`src/rtl/noc_out_arb_5to1.sv`:
```
// noc_out_arb_5to1: output-port arbiter for one NOC router output.
// Merges five input flit streams (N, S, W, E, L) into one registered output using
// round-robin arbitration with wormhole locking (head locks, tail/single releases).
// Optional feature macro: NOC_ARB_TYPE_CHECK_EN. When defined, body/tail flits seen
// while IDLE are handshaken but dropped, and the sticky err_o is raised.
module noc_out_arb_5to1 #(
  parameter int unsigned FLIT_W = 16,
  parameter int unsigned NPORTS = 5
) (
  input  logic              clk_i,
  input  logic              rst_ni,
  input  logic [FLIT_W-1:0] data_n_i,
  input  logic [FLIT_W-1:0] data_s_i,
  input  logic [FLIT_W-1:0] data_w_i,
  input  logic [FLIT_W-1:0] data_e_i,
  input  logic [FLIT_W-1:0] data_l_i,
  input  logic [NPORTS-1:0] valid_i,
  output logic [NPORTS-1:0] ready_o,
  output logic [FLIT_W-1:0] data_o,
  output logic              valid_o,
  input  logic              ready_i,
  output logic [2:0]        grant_o,
  output logic              locked_o,
  output logic              err_o
);

  localparam int unsigned PTR_W = 3;
  localparam logic [1:0] TYPE_HEAD   = 2'b10;
  localparam logic [1:0] TYPE_BODY   = 2'b00;
  localparam logic [1:0] TYPE_TAIL   = 2'b01;
  localparam logic [1:0] TYPE_SINGLE = 2'b11;

  typedef enum logic {
    S_IDLE   = 1'b0,
    S_LOCKED = 1'b1
  } state_t;

  state_t             r_state;
  state_t             w_state_nxt;
  logic [PTR_W-1:0]   r_owner;
  logic [PTR_W-1:0]   r_rr_ptr;
  logic [FLIT_W-1:0]  r_data;
  logic               r_valid;

  logic [FLIT_W-1:0]  w_in_data [NPORTS];
  logic [PTR_W:0]     w_idx;
  logic [PTR_W-1:0]   w_cand;
  logic               w_cand_vld;
  logic [PTR_W-1:0]   w_sel;
  logic               w_sel_vld;
  logic               w_out_free;
  logic [FLIT_W-1:0]  w_flit;
  logic [1:0]         w_type;
  logic               w_acc;
  logic               w_drop;
  logic               w_fwd;
  logic               w_release;

  assign w_in_data[0] = data_n_i;
  assign w_in_data[1] = data_s_i;
  assign w_in_data[2] = data_w_i;
  assign w_in_data[3] = data_e_i;
  assign w_in_data[4] = data_l_i;

  // (p + 1) mod NPORTS for the round-robin pointer
  function automatic logic [PTR_W-1:0] inc_mod(input logic [PTR_W-1:0] p);
    return (p == PTR_W'(NPORTS - 1)) ? '0 : p + PTR_W'(1);
  endfunction

  // Round-robin search: first valid input starting at rr_ptr, wrapping mod NPORTS
  always_comb begin
    w_idx      = '0;
    w_cand     = '0;
    w_cand_vld = 1'b0;
    for (int i = NPORTS - 1; i >= 0; i--) begin
      w_idx = {1'b0, r_rr_ptr} + (PTR_W + 1)'(i);
      if (w_idx >= (PTR_W + 1)'(NPORTS)) begin
        w_idx = w_idx - (PTR_W + 1)'(NPORTS);
      end
      if (valid_i[w_idx[PTR_W-1:0]]) begin
        w_cand_vld = 1'b1;
        w_cand     = w_idx[PTR_W-1:0];
      end
    end
  end

  // State register
  always_ff @(posedge clk_i or negedge rst_ni) begin
    if (!rst_ni) begin
      r_state <= S_IDLE;
    end else begin
      r_state <= w_state_nxt;
    end
  end

  // Next-state: heads (and untyped-check bodies) lock, tail/single releases
  always_comb begin
    w_state_nxt = r_state;
    case (r_state)
      S_IDLE: begin
        if (w_fwd && (w_type == TYPE_HEAD || w_type == TYPE_BODY)) begin
          w_state_nxt = S_LOCKED;
        end
      end
      S_LOCKED: begin
        if (w_release) begin
          w_state_nxt = S_IDLE;
        end
      end
      default: w_state_nxt = S_IDLE;
    endcase
  end

  // Output/handshake decode: selected input, ready, accept and drop qualifiers
  always_comb begin
    w_out_free = !r_valid || ready_i;
    w_sel      = (r_state == S_LOCKED) ? r_owner : w_cand;
    w_sel_vld  = (r_state == S_LOCKED) ? valid_i[r_owner] : w_cand_vld;
    ready_o    = '0;
    if (rst_ni && (r_state == S_LOCKED || w_cand_vld)) begin
      ready_o[w_sel] = w_out_free;
    end
    w_flit     = w_in_data[w_sel];
    w_type     = w_flit[FLIT_W-1 -: 2];
    w_acc      = rst_ni && w_sel_vld && w_out_free;
`ifdef NOC_ARB_TYPE_CHECK_EN
    w_drop     = (r_state == S_IDLE) && (w_type == TYPE_BODY || w_type == TYPE_TAIL);
`else
    w_drop     = 1'b0;
`endif
    w_fwd      = w_acc && !w_drop;
    w_release  = (r_state == S_LOCKED) && w_acc &&
                 (w_type == TYPE_TAIL || w_type == TYPE_SINGLE);
  end

  // Owner and round-robin pointer bookkeeping
  always_ff @(posedge clk_i or negedge rst_ni) begin
    if (!rst_ni) begin
      r_owner  <= '0;
      r_rr_ptr <= '0;
    end else if (w_acc) begin
      if (r_state == S_IDLE) begin
        if (!w_drop) begin
          r_owner <= w_cand;
        end
        if (w_drop || w_type == TYPE_SINGLE || w_type == TYPE_TAIL) begin
          r_rr_ptr <= inc_mod(w_cand);
        end
      end else if (w_release) begin
        r_rr_ptr <= inc_mod(r_owner);
      end
    end
  end

  // Output register: load on forwarded flit, clear valid when downstream pops
  always_ff @(posedge clk_i or negedge rst_ni) begin
    if (!rst_ni) begin
      r_valid <= 1'b0;
      r_data  <= '0;
    end else if (w_fwd) begin
      r_valid <= 1'b1;
      r_data  <= w_flit;
    end else if (ready_i) begin
      r_valid <= 1'b0;
    end
  end

`ifdef NOC_ARB_TYPE_CHECK_EN
  logic r_err;

  // Sticky error on a body/tail arriving without a preceding head
  always_ff @(posedge clk_i or negedge rst_ni) begin
    if (!rst_ni) begin
      r_err <= 1'b0;
    end else if (w_acc && w_drop) begin
      r_err <= 1'b1;
    end
  end

  assign err_o = r_err;
`else
  assign err_o = 1'b0;
`endif

  assign data_o   = r_data;
  assign valid_o  = r_valid;
  assign grant_o  = r_owner;
  assign locked_o = (r_state == S_LOCKED);

endmodule

```
`config.mk`:
```
export PLATFORM = asap7
export DESIGN_NAME = noc_out_arb_5to1
export DESIGN_NICKNAME = d
export VERILOG_FILES = /design/src/rtl/noc_out_arb_5to1.sv
export SDC_FILE = /design/constraint.sdc
export NUM_CORES = 1
export LEC_CHECK = 0
export CAP_MARGIN = 25
export CORE_UTILIZATION = 64
export CORNER = WC
export CTS_CLUSTER_DIAMETER = 20
export CTS_CLUSTER_SIZE = 8
export DETAILED_ROUTE_END_ITERATION = 8
export DONT_BUFFER_PORTS = 1
export PLACE_DENSITY = 0.82
export SYNTH_ARGS = -nofsm -noshare
export SYNTH_HDL_FRONTEND = slang
export SYNTH_SLANG_ARGS = --single-unit
```
`constraint.sdc`:
```
# times in ps, capacitances in fF
create_clock -name clk_i -period 990 [get_ports clk_i]
set_input_delay 148.5 -clock clk_i [delete_from_list [all_inputs] [get_ports clk_i]]
set_output_delay 148.5 -clock clk_i [all_outputs]
set_load 10 [all_outputs]
```
# Word-level counts from Yosys, hierarchy flattened
# Index checks and enable logic that the tools add are counted.
# classes
n_addsub	11
reduce_logical	16
n_lt_le_gt_ge	14
n_bitwise	3
n_mux	45
n_eq_ne	6
# op_table
operator	n
binary-select mux 16 bit (select 3 bit)	1
2-to-1 mux 3 bit	16
2-to-1 mux 16 bit	2
less-than comparator 3 x 4 -> 1 bit (second input constant)	7
binary-select mux 1 bit (select 3 bit)	6
2-to-1 mux 1 bit	17
>= comparator 4 x 3 -> 1 bit (second input constant)	4
subtractor 3 bit (second input constant)	5
adder 3 x 2 -> 4 bit (second input constant)	2
logical AND 1 bit	7
adder 3 x 1 -> 3 bit (second input constant)	2
== test 3 bit (second input constant)	2
bitwise AND 5 bit	1
2-to-1 mux 5 bit	1
adder 3 x 1 -> 4 bit (second input constant)	1
adder 3 x 3 -> 4 bit (second input constant)	1
== test 2 bit (second input constant)	2
>= comparator 4 bit (second input constant)	1
logical OR 1 bit	4
NOT 3 -> 4 bit	1
nonzero test 2 bit	2
demux 1 bit (select 3 bit)	1
>= comparator 3 x 1 -> 1 bit (second input constant)	1
>= comparator 3 bit (second input constant)	1
other kinds (7)	7
# totals
elab_cells	100
in_bits	88
regBits	24

# Longest topological paths before layout
# Gate-level depths: netlist of the first run.
# logic_depth
word_depth	20
mapped_depth	15
mapped_depth_nobuf	10

# Least setup slack after synthesis of the first run
# OpenSTA, ideal clock, no wires.
# synth_path
path_kind	reg2out
from	register r_rr_ptr[2]
to	output ready_o[2]
path_stages_with_launch	11
slack_ps	175.9
required_time_ps	841.5
n_path_buf	2
t_arrival_ps	665.6
path_cell_list	DFFASRHQNx1 -> XOR2x2 -> NAND2x1 -> AOI211x1 -> AO221x1 -> OR5x1 -> OA211x2 -> BUFx6f -> NOR2x1 -> BUFx2 -> AND3x1
# synth_via
elab_chain_cells	17
word_cells_on_any_way	49
classes_between	9 x add/sub; 7 x order compare; 29 x mux; 1 x bitwise; 3 x reduce/logical
# synth_lines
element	line	source
start: declaration	41	logic [PTR_W-1:0] r_rr_ptr;
start signal: assignment	147	r_rr_ptr <= inc_mod(w_cand);
start signal: assignment	150	r_rr_ptr <= inc_mod(r_owner);
adder 3 x 3 -> 4 bit	76	w_idx = {1'b0, r_rr_ptr} + (PTR_W + 1)'(i);
>= comparator 4 x 3 -> 1 bit / subtractor 3 bit (equally long branches)	77, 78	
2-to-1 mux 3 bit	77	if (w_idx >= (PTR_W + 1)'(NPORTS)) begin
binary-select mux 1 bit (select 3 bit)	80	if (valid_i[w_idx[PTR_W-1:0]]) begin
2-to-1 mux 1 bit (implied by the code)	80	
2-to-1 mux 3 bit (5 in series)	80	
2-to-1 mux 3 bit	117	w_sel = (r_state == S_LOCKED) ? r_owner : w_cand;
less-than comparator 3 x 4 -> 1 bit (implied by the code) / >= comparator 3 x 1 -> 1 bit (equally long branches)	121	ready_o[w_sel] = w_out_free;
logical AND 1 bit (implied by the code)	121	
2-to-1 mux 1 bit (implied by the code)	121	
demux 1 bit (select 3 bit)	121	
bitwise AND 5 bit (no line)	--	
2-to-1 mux 5 bit *	120	if (rst_ni && (r_state == S_LOCKED || w_cand_vld)) begin
end: declaration	18	output logic [NPORTS-1:0] ready_o,
# Mark *: on every way between the ends. The rest lies on a longest branch, timed or not. The select of a mux whose other input is x is not followed.

# Worst setup path in the final report of the first run
# layout_path
from	register r_rr_ptr[1]
to	output ready_o[2]
# The elaborated chain is that of the path after synthesis.

==> flow_summary.yaml, run 1 <==
yosys:
  ys.flop_type: "DFFASRHQNx1"
  syn_inst: 306
  syn_area_per_cell_um2: 0.128
  async_flop_share_pct: 100
  synthesis.area_um2: 39.2
  synthTopCellsByArea: "DFFASRHQNx1 (23%), AO221x1 (9.7%), AO21x1 (7.4%), AND2x2 (5.4%), AO222x2 (5.4%)"
  yosysWarningCount: 1
  ys_ff_latch: 24
  yosys.area.top_type: "DFFASRHQNx1"
  synthDistinctLibCells: 41
  ys_seq_area_share_pct: 23.2
  synth_top_area_share_pct: 23.2
finish:
  layout-drive-gt1-share_pct: 33.6
  diodes: 0
  fillers: 329
  instances_no_fill: 374
  layout.nets: 408
  syn2layout_area_growth_pct: 3.42
  fin_util_pct: 68.9
clock_tree:
  cts_tree: "done"
  clkLatencyLatePin_ps: 73
  numCtsBuffers: 3
  h-tree-depth: 1
  ctsHoldBuffers: 0
  cts_root_buf: "BUFx2"
  cts.sinks: 24
  cts.reportedPaths.clkPinSlew_ps: 57
  cts_resized: 0
  clockBufferDepth: 2
timing:
  finalSetupTns_ps: 0
  worst_slew_pin_slew_ps: 223
  drv_slew: 0
  period_minus_slack_ps: 966
  hold_viol: 0
  slew_headroom_pct: 30.2
  fmax_mhz: 1040
  rsz0062_at_grt: "no"
  fin_skew_ps: 7.82
  fin_crit_sh_pct: 97.6
  setup_viol: 0
die:
  start_util_pct: 66.6
  die_w_um: 9.82
  fp.dieH_um: 9.82
  core_um2: 58.8
  row_count: 28
  die-area_um2: 96.5
  io_pins: 115
global_route:
  grt_pass1_vias: 2970
  overflow: 0
  grt_pass1_wl_um: 1490
  track_usage_pct: 11.9
  grt_max_degree: 30
worst_setup_path:
  path_class: "register to output port"
  cp.required_ps: 842
  cp_max_fo: 15
  start_kind: "register"
  r2r_start: "r_rr_ptr[1]"
  cp-end-kind: "output port"
  crit_slowest_cell: "DFFASRHQNx1"
  critical_path_arrival_ps: 818
  max_stage_delay_ps: 159
  path_common_cell: "OA211x2"
  crit_chain: "INVx2 > OA211x2 > OR3x1 > AO32x1 > OR5x1 > OA211x2 > NOR2x1 > AND3x1 > BUFx6f"
  crit_start: "r_rr_ptr[1]"
detailed_routing:
  drtIter0Drc: 139
  routed_wl_um: 984
  viasPerCell: 9.09
  drt_drc_violations_left: 0
  vias: 3399
  firstDrtPassIters: 4
  wl_per_cell_um: 2.63
  ant_nets: 0
placement:
  detailed_place_hpwl_um: 776
  gp_congestion: 0.588
  place_inst: 366
  portBuffers: 0
flow_run:
  maxCapViolations: 0
min_path:
  min_path_type: "input pin to asynchronous set/reset pin"
run_status:
  outcome: "complete, no violations"
==> worst max-delay path: cells and delay by family (launching register included) <==
family          cells  cell delay [ps]
compound gates      3              217
buf+inv             2              112
simple gates        4              252
flops               1              159
==> state kept, by name, summed over array words and instances (netlist names) <==
name and cells:
data_o 16, grant_o 3, locked_o 1, r_rr_ptr 3, valid_o 1
==> placed cells by master, fill, tap and decap left out, drive strengths merged, types with 4 or more instances in the layout <==
| cell type | netlist | routed |
|---|---|---|
| AO32 | 4 | 4 |
| NAND2 | 12 | 12 |
| TIEHI | 1 | 24 |
| AO221 | 26 | 26 |
| OR3 | 8 | 8 |
| NOR2 | 8 | 8 |
| AND3 | 16 | 16 |
| AO21 | 36 | 36 |
| AOI211 | 4 | 4 |
| OA211 | 16 | 16 |
| INV | 26 | 26 |
| BUF | 26 | 15 |
| AND2 | 26 | 26 |
| AOI21 | 8 | 8 |
| AND4 | 6 | 6 |
| DFFASRHQN | 24 | 24 |
| OA21 | 19 | 19 |
| AO222 | 12 | 12 |
==> logic make-up after synthesis <==
| logic type | share of synthesized area [%] |
|---|---|
| simple gates | 19.5 |
| compound gates | 46.1 |
| flops | 23.2 |
| buf+inv | 9.68 |
| xor+xnor | 1.27 |
| other cells | 0.223 |
==> path summary, 6_finish.rpt <==
kind	to	slack (ps)	depth (start not counted)
hold reg to reg	valid_o	85	1
setup reg to reg	data_o[4]	105	11
hold / removal	data_o[5]	31	0
max in group asynchronous	data_o[1]	936	0
min in group clk_i	valid_o	51	1
setup / recovery	ready_o[2]	24	9
==> final cells by class <==
cell class / instances / area (um^2) / area share [%]
flip-flops and latches: 24 / 9.10 / 22.5
tie cells: 25 / 1.09 / 2.70
repair buffers: 12 / 1.09 / 2.70
multi-input cells: 228 / 26.2 / 64.7
clock buffers: 3 / 0.219 / 0.540
inverters: 26 / 1.18 / 2.92
well taps: 56 / 1.63 / 4.03
==> synthesized netlist by cell type (all sizes together) (3+ instances only) <==
| cell type | number |
|---|---|
| INV | 26 |
| AO221 | 26 |
| AOI221 | 3 |
| OA31 | 3 |
| NOR2 | 8 |
| NAND2 | 12 |
| AOI21 | 8 |
| DFFASRHQN | 24 |
| AO32 | 4 |
| AOI211 | 4 |
| OAI21 | 3 |
| OA21 | 19 |
| AND2 | 26 |
| OR3 | 8 |
| AO21 | 36 |
| BUF | 26 |
| AO222 | 12 |
| AND3 | 16 |
| OR2 | 3 |
| AND4 | 6 |
| OA211 | 16 |
==> layer usage <==
| metal | global-route usage, % | wire length (um) | share of wire, % |
|---|---|---|---|
| M2 | 24.8 | 284 | 29 |
| M3 | 23.2 | 459 | 47 |
| M4 | 5.58 | 174 | 18 |
| M5 | 4.86 | 66 | 6.7 |
| M6 | 0 | 0 | 0 |
| M7 | 0 | 0 | 0 |
==> repair_timing <==
| action | in CTS | in global routing |
|---|---|---|
| endpoints found under the setup margin | 0 | 5 |
| setup buffers | 0 | 5 |
| endpoints found under the hold margin | 0 | 0 |
==> metrics by stage <==
stage | hold slack, ps | cell area, um^2 | setup slack [ps]
6_report | 31.4 | 40.5 | 23.8
5_1_grt | 25.2 | 40.5 | 0.711
4_1_cts | 29.9 | 40.1 | 11.1
3_5_place_dp | 88.1 | 39.8 | 107
3_3_place_gp | 86.9 | 39.8 | 106
2_1_floorplan | 84.3 | 40.2 | 176
Power of run 1 is left out: the tool's default activity adds up to more than one toggle a clock period on the data nets, which glitch-free logic cannot reach.
==> run 2: changes to the inputs <==
--- a/config.mk
+++ b/config.mk
@@ -6,6 +6,7 @@
 export NUM_CORES = 1
 export LEC_CHECK = 0
 export CAP_MARGIN = 25
+export CORE_ASPECT_RATIO = 0.6
 export CORE_UTILIZATION = 64
 export CORNER = WC
 export CTS_CLUSTER_DIAMETER = 20
@@ -13,6 +14,7 @@
 export DETAILED_ROUTE_END_ITERATION = 8
 export DONT_BUFFER_PORTS = 1
 export PLACE_DENSITY = 0.82
+export RECOVER_POWER = 25
 export SYNTH_ARGS = -nofsm -noshare
 export SYNTH_HDL_FRONTEND = slang
 export SYNTH_SLANG_ARGS = --single-unit
==> run 2 against run 1 <==
Effect of this change: clock skew up 1.8 ps; via count rose by 0.15%; global-route usage is 0.37 points higher; critical path depth shrank 1; sequential share of layout area is 0.20 points higher; critical path type unchanged; critical endpoint is now ready_o[0].
==> flow_summary.yaml, run 2 (synthesis gave the netlist of run 1 again) <==
detailed_routing:
  m2_length_um: 335
  ant_nets: 0
  wl_m3_um: 370
  wl_m4_um: 261
  drt_drc_violations_left: 0
  vias: 3404
  firstDrtPassIters: 4
  routed_wl_um: 1030
  wl_per_cell_um: 2.84
  viasPerCell: 9.43
  drtIter0Drc: 165
worst_setup_path:
  cp.required_ps: 842
  cp-end-kind: "output port"
  cp_max_fo: 29
  critical_path_arrival_ps: 796
  start_kind: "register"
  path_class: "register to output port"
placement:
  postPlaceCellArea_um2: 39.5
  detailed_place_hpwl_um: 831
  portBuffers: 0
  gp_congestion: 0.595
  place_inst: 354
run_status:
  outcome: "complete, no violations"
die:
  fp.dieH_um: 8.06
  start_util_pct: 65.6
  row_count: 22
  die_w_um: 12.1
  core_um2: 59.7
  die-area_um2: 97.5
  io_pins: 115
clock_tree:
  cts.reportedPaths.clkPinSlew_ps: 63
  clkLatencyLatePin_ps: 75
  cts_tree: "done"
  h-tree-depth: 1
  numCtsBuffers: 3
  cts.sinks: 24
  ctsHoldBuffers: 0
  clockBufferDepth: 2
  cts_root_buf: "BUFx2"
timing:
  fin_skew_ps: 9.58
  finalSetupTns_ps: 0
  setup_viol: 0
  hold_ws_ps: 27.7
  drv_slew: 0
  worst_slew_pin_slew_ps: 220
  fmax_mhz: 1060
  period_minus_slack_ps: 944
  hold_viol: 0
  slew_headroom_pct: 31.4
  rsz0062_at_grt: "no"
  fin_crit_sh_pct: 95.4
global_route:
  grt_pass1_wl_um: 1540
  overflow: 0
  grt_pass1_vias: 2969
  grt_max_degree: 30
  track_usage_pct: 12.3
finish:
  largest_reg_flops: 16
  layout-drive-gt1-share_pct: 34.1
  diodes: 0
  instances_no_fill: 361
  layout_commonest_cell: "AO21x1"
  syn2layout_area_growth_pct: 2.53
  final_cell_area_um2: 40.2
  layout.nets: 406
  layout_common_cells: "AO21x1 (33), AO221x1 (26), AND2x2 (24), DFFASRHQNx1 (24), TIEHIx1 (24)"
flow_run:
  maxCapViolations: 0
min_path:
  min_path_type: "input pin to asynchronous set/reset pin"
[run 2: changes by cell type in the layout (fill, tap and decap cells not counted), sizes merged]
cell	change
INV	+1
BUF	-2
[run 2: critical path: stages (launching register included)]
cell         delay, ps
DFFASRHQNx1        153
INVx2               59
AND3x1              87
AOI221x1            66
AOI211x1            50
AO211x2             54
OA211x2             68
AND2x4              63
AND3x1             110
[run 2: what timing repair did]
| item | CTS | global route |
|---|---|---|
| gates resized for setup | 0 | 2 |
| setup buffers | 0 | 3 |
| endpoints found under the setup margin | 0 | 3 |
[run 2: path summary, 6_finish.rpt]
path	startpoint	end	slack, ps	cells after the start
worst max-delay path	r_rr_ptr[2]	ready_o[0]	46	8
worst max register to register	r_rr_ptr[1]	data_o[5]	157	12
max in group asynchronous	rst_ni	locked_o	939	0
worst min-delay path	rst_ni	r_rr_ptr[2]	28	0
min in group clk_i	ready_i	valid_o	49	1
worst min register to register	valid_o	valid_o	86	1
[run 2: through the flow]
stage          util (%)  worst slack (ps)
4_1_cts            66.7              21.1
3_3_place_gp       66.2               136
3_5_place_dp       66.2               119
2_1_floorplan         -               176
5_1_grt            67.3              25.0
6_report           67.3              45.9
[run 2: cell type report]
| class | instances | area (um^2) |
|---|---|---|
| timing repair buffer | 10 | 0.948 |
| sequential | 24 | 9.10 |
| tie | 25 | 1.09 |
| multi-input combinational | 228 | 26.3 |
| inverter | 26 | 1.18 |
| clock buffer | 3 | 0.219 |
| tap | 44 | 1.28 |
| clock inverter | 1 | 0.0729 |
| fill | 317 | 19.5 |
[run 2: routing by layer]
metal | track usage [%] | up-vias | part of all wire [%]
M1 | - | 1178 | -
M6 | 0 | 0 | 0
M2 | 31.9 | 1688 | 33
M7 | 0 | - | 0
M3 | 17.5 | 465 | 36
M4 | 8.52 | 73 | 25
M5 | 3.64 | 0 | 5.8
Power of run 2 is left out for the same reason.
==> run 3: changes to the inputs <==
--- a/config.mk
+++ b/config.mk
@@ -6,14 +6,16 @@
 export NUM_CORES = 1
 export LEC_CHECK = 0
 export CAP_MARGIN = 25
+export CELL_PAD_IN_SITES_DETAIL_PLACEMENT = 1
+export CELL_PAD_IN_SITES_GLOBAL_PLACEMENT = 1
 export CORE_ASPECT_RATIO = 0.6
-export CORE_UTILIZATION = 64
+export CORE_UTILIZATION = 48
 export CORNER = WC
 export CTS_CLUSTER_DIAMETER = 20
 export CTS_CLUSTER_SIZE = 8
 export DETAILED_ROUTE_END_ITERATION = 8
 export DONT_BUFFER_PORTS = 1
-export PLACE_DENSITY = 0.82
+export PLACE_DENSITY_LB_ADDON = 0.1
 export RECOVER_POWER = 25
 export SYNTH_ARGS = -nofsm -noshare
 export SYNTH_HDL_FRONTEND = slang
==> run 3 against run 2 <==
Effect of this change: design area grew 1.8%; critical path depth grew 2; clock-buffer cell count is the same; die area grew 26%; via count grew 4.0%.
==> flow_summary.yaml, run 3 (synthesis gave the netlist of run 1 again) <==
finish:
  syn2layout_area_growth_pct: 4.36
  seq_area_um2: 9.10
  multi_input_area_um2: 26.2
  diodes: 0
  largest_reg_flops: 16
  layout_common_cells: "AO21x1 (33), AO221x1 (26), AND2x2 (24), DFFASRHQNx1 (24), TIEHIx1 (24)"
  layout_commonest_cell: "AO21x1"
  layout.nets: 412
  layout-drive-gt1-share_pct: 34.7
  fillers: 548
timing:
  worst_slew_pin_slew_ps: 200
  period_minus_slack_ps: 926
  hold_viol: 0
  rsz0062_at_grt: "no"
  slew_headroom_pct: 37.4
  fmax_mhz: 1080
  fin_crit_sh_pct: 93.5
  setup_viol: 0
  fin_skew_ps: 5.09
  drv_slew: 0
  finalSetupTns_ps: 0
die:
  start_util_pct: 50.0
  io_pins: 115
  die-area_um2: 123
  fp.dieH_um: 9.00
  row_count: 25
  die_w_um: 13.7
  core_um2: 78.4
worst_setup_path:
  cp_max_fo: 12
  start_kind: "register"
  max_stage_delay_ps: 98
  crit_buf_inv: 3
  path_class: "register to output port"
  crit_chain: "BUFx6f > BUFx2 > AND3x1 > AOI221x1 > AOI211x1 > OR5x1 > OA211x2 > NOR2x1 > AND3x1 > BUFx6f"
  crit_slowest_cell: "DFFASRHQNx1"
  cp.required_ps: 842
  critical_path_arrival_ps: 777
  path_delay_family: "simple AND/OR/NAND/NOR gates"
  cp-end-kind: "output port"
global_route:
  overflow: 0
  gr-max-usage-layer: "M2"
  track_usage_pct: 10.8
  grt.m3_usage_pct: 14.7
  grt_max_degree: 30
  grt_pass1_wl_um: 1620
  grt_util_m4_pct: 6.19
  grtUsagem2_pct: 30.5
  grt_pass1_vias: 2980
detailed_routing:
  wl_per_cell_um: 3.09
  vias: 3539
  routed_wl_um: 1150
  firstDrtPassIters: 4
  viasPerCell: 9.49
  ant_nets: 0
  drtIter0Drc: 165
  drt_drc_violations_left: 0
clock_tree:
  cts_root_buf: "BUFx4"
  clkLatencyLatePin_ps: 78
  cts_tree: "done"
  cts_setup_buffers: 0
  cts.reportedPaths.clkPinSlew_ps: 41
  h-tree-depth: 1
  ctsHoldBuffers: 0
  cts_resized: 0
  numCtsBuffers: 3
  cts.sinks: 24
  clockBufferDepth: 2
min_path:
  min_path_type: "input pin to asynchronous set/reset pin"
placement:
  portBuffers: 0
  detailed_place_hpwl_um: 933
  gp_congestion: 0.618
run_status:
  outcome: "complete, no violations"
flow_run:
  maxCapViolations: 0
run 3: cell count changes in the layout (fill, tap and decap cells not counted):
cell / delta
AND3x2: -1
BUFx4: +3
AND3x1: +1
BUFx6f: +1
BUFx3: +1
BUFx2: +1
NOR2x1: +1
NOR2x2: -1
run 3: worst paths after layout:
check / slack [ps] / depth (start not counted) / endpoint / from
max: 64 / 10 / ready_o[3] / r_rr_ptr[0]
min: 29 / 0 / data_o[6] / rst_ni
max reg2reg: 144 / 12 / data_o[1] / r_rr_ptr[0]
min reg2reg: 86 / 1 / valid_o / valid_o
max in group asynchronous: 941 / 0 / data_o[5] / rst_ni
min in group clk_i: 51 / 1 / valid_o / ready_i
run 3: stage by stage:
| stage | hold WS, ps | utilization [%] | instances | setup slack, ps | instance area, um^2 |
|---|---|---|---|---|---|
| detailed placement | 88.5 | 50.8 | 362 | 98.1 | 39.8 |
| CTS | 28.5 | 51.3 | 366 | 13.5 | 40.2 |
| finish | 28.6 | 52.1 | 373 | 64.2 | 40.9 |
| global placement | 87.7 | 50.8 | 362 | 113 | 39.8 |
| global route | 26.4 | 52.1 | 373 | 45.2 | 40.9 |
| floorplan | 84.3 | - | 329 | 176 | 40.2 |
run 3: layout make-up:
| cell class | instances | share of cell area (%) |
|---|---|---|
| timing repair buffer | 16 | 3.60 |
| sequential | 24 | 22.3 |
| clock inverter | 1 | 0.178 |
| tie | 25 | 2.68 |
| inverter | 26 | 2.89 |
| tap | 50 | 3.57 |
| clock buffer | 3 | 0.749 |
| multi-input combinational | 228 | 64.1 |
run 3: routing by layer:
| metal | vias to the layer above | wire [um] |
|---|---|---|
| M7 | - | 0 |
| M6 | 0 | 0 |
| M5 | 0 | 71 |
| M4 | 72 | 238 |
| M3 | 409 | 381 |
| M2 | 1866 | 461 |
| M1 | 1192 | - |
Power of run 3 is left out for the same reason.
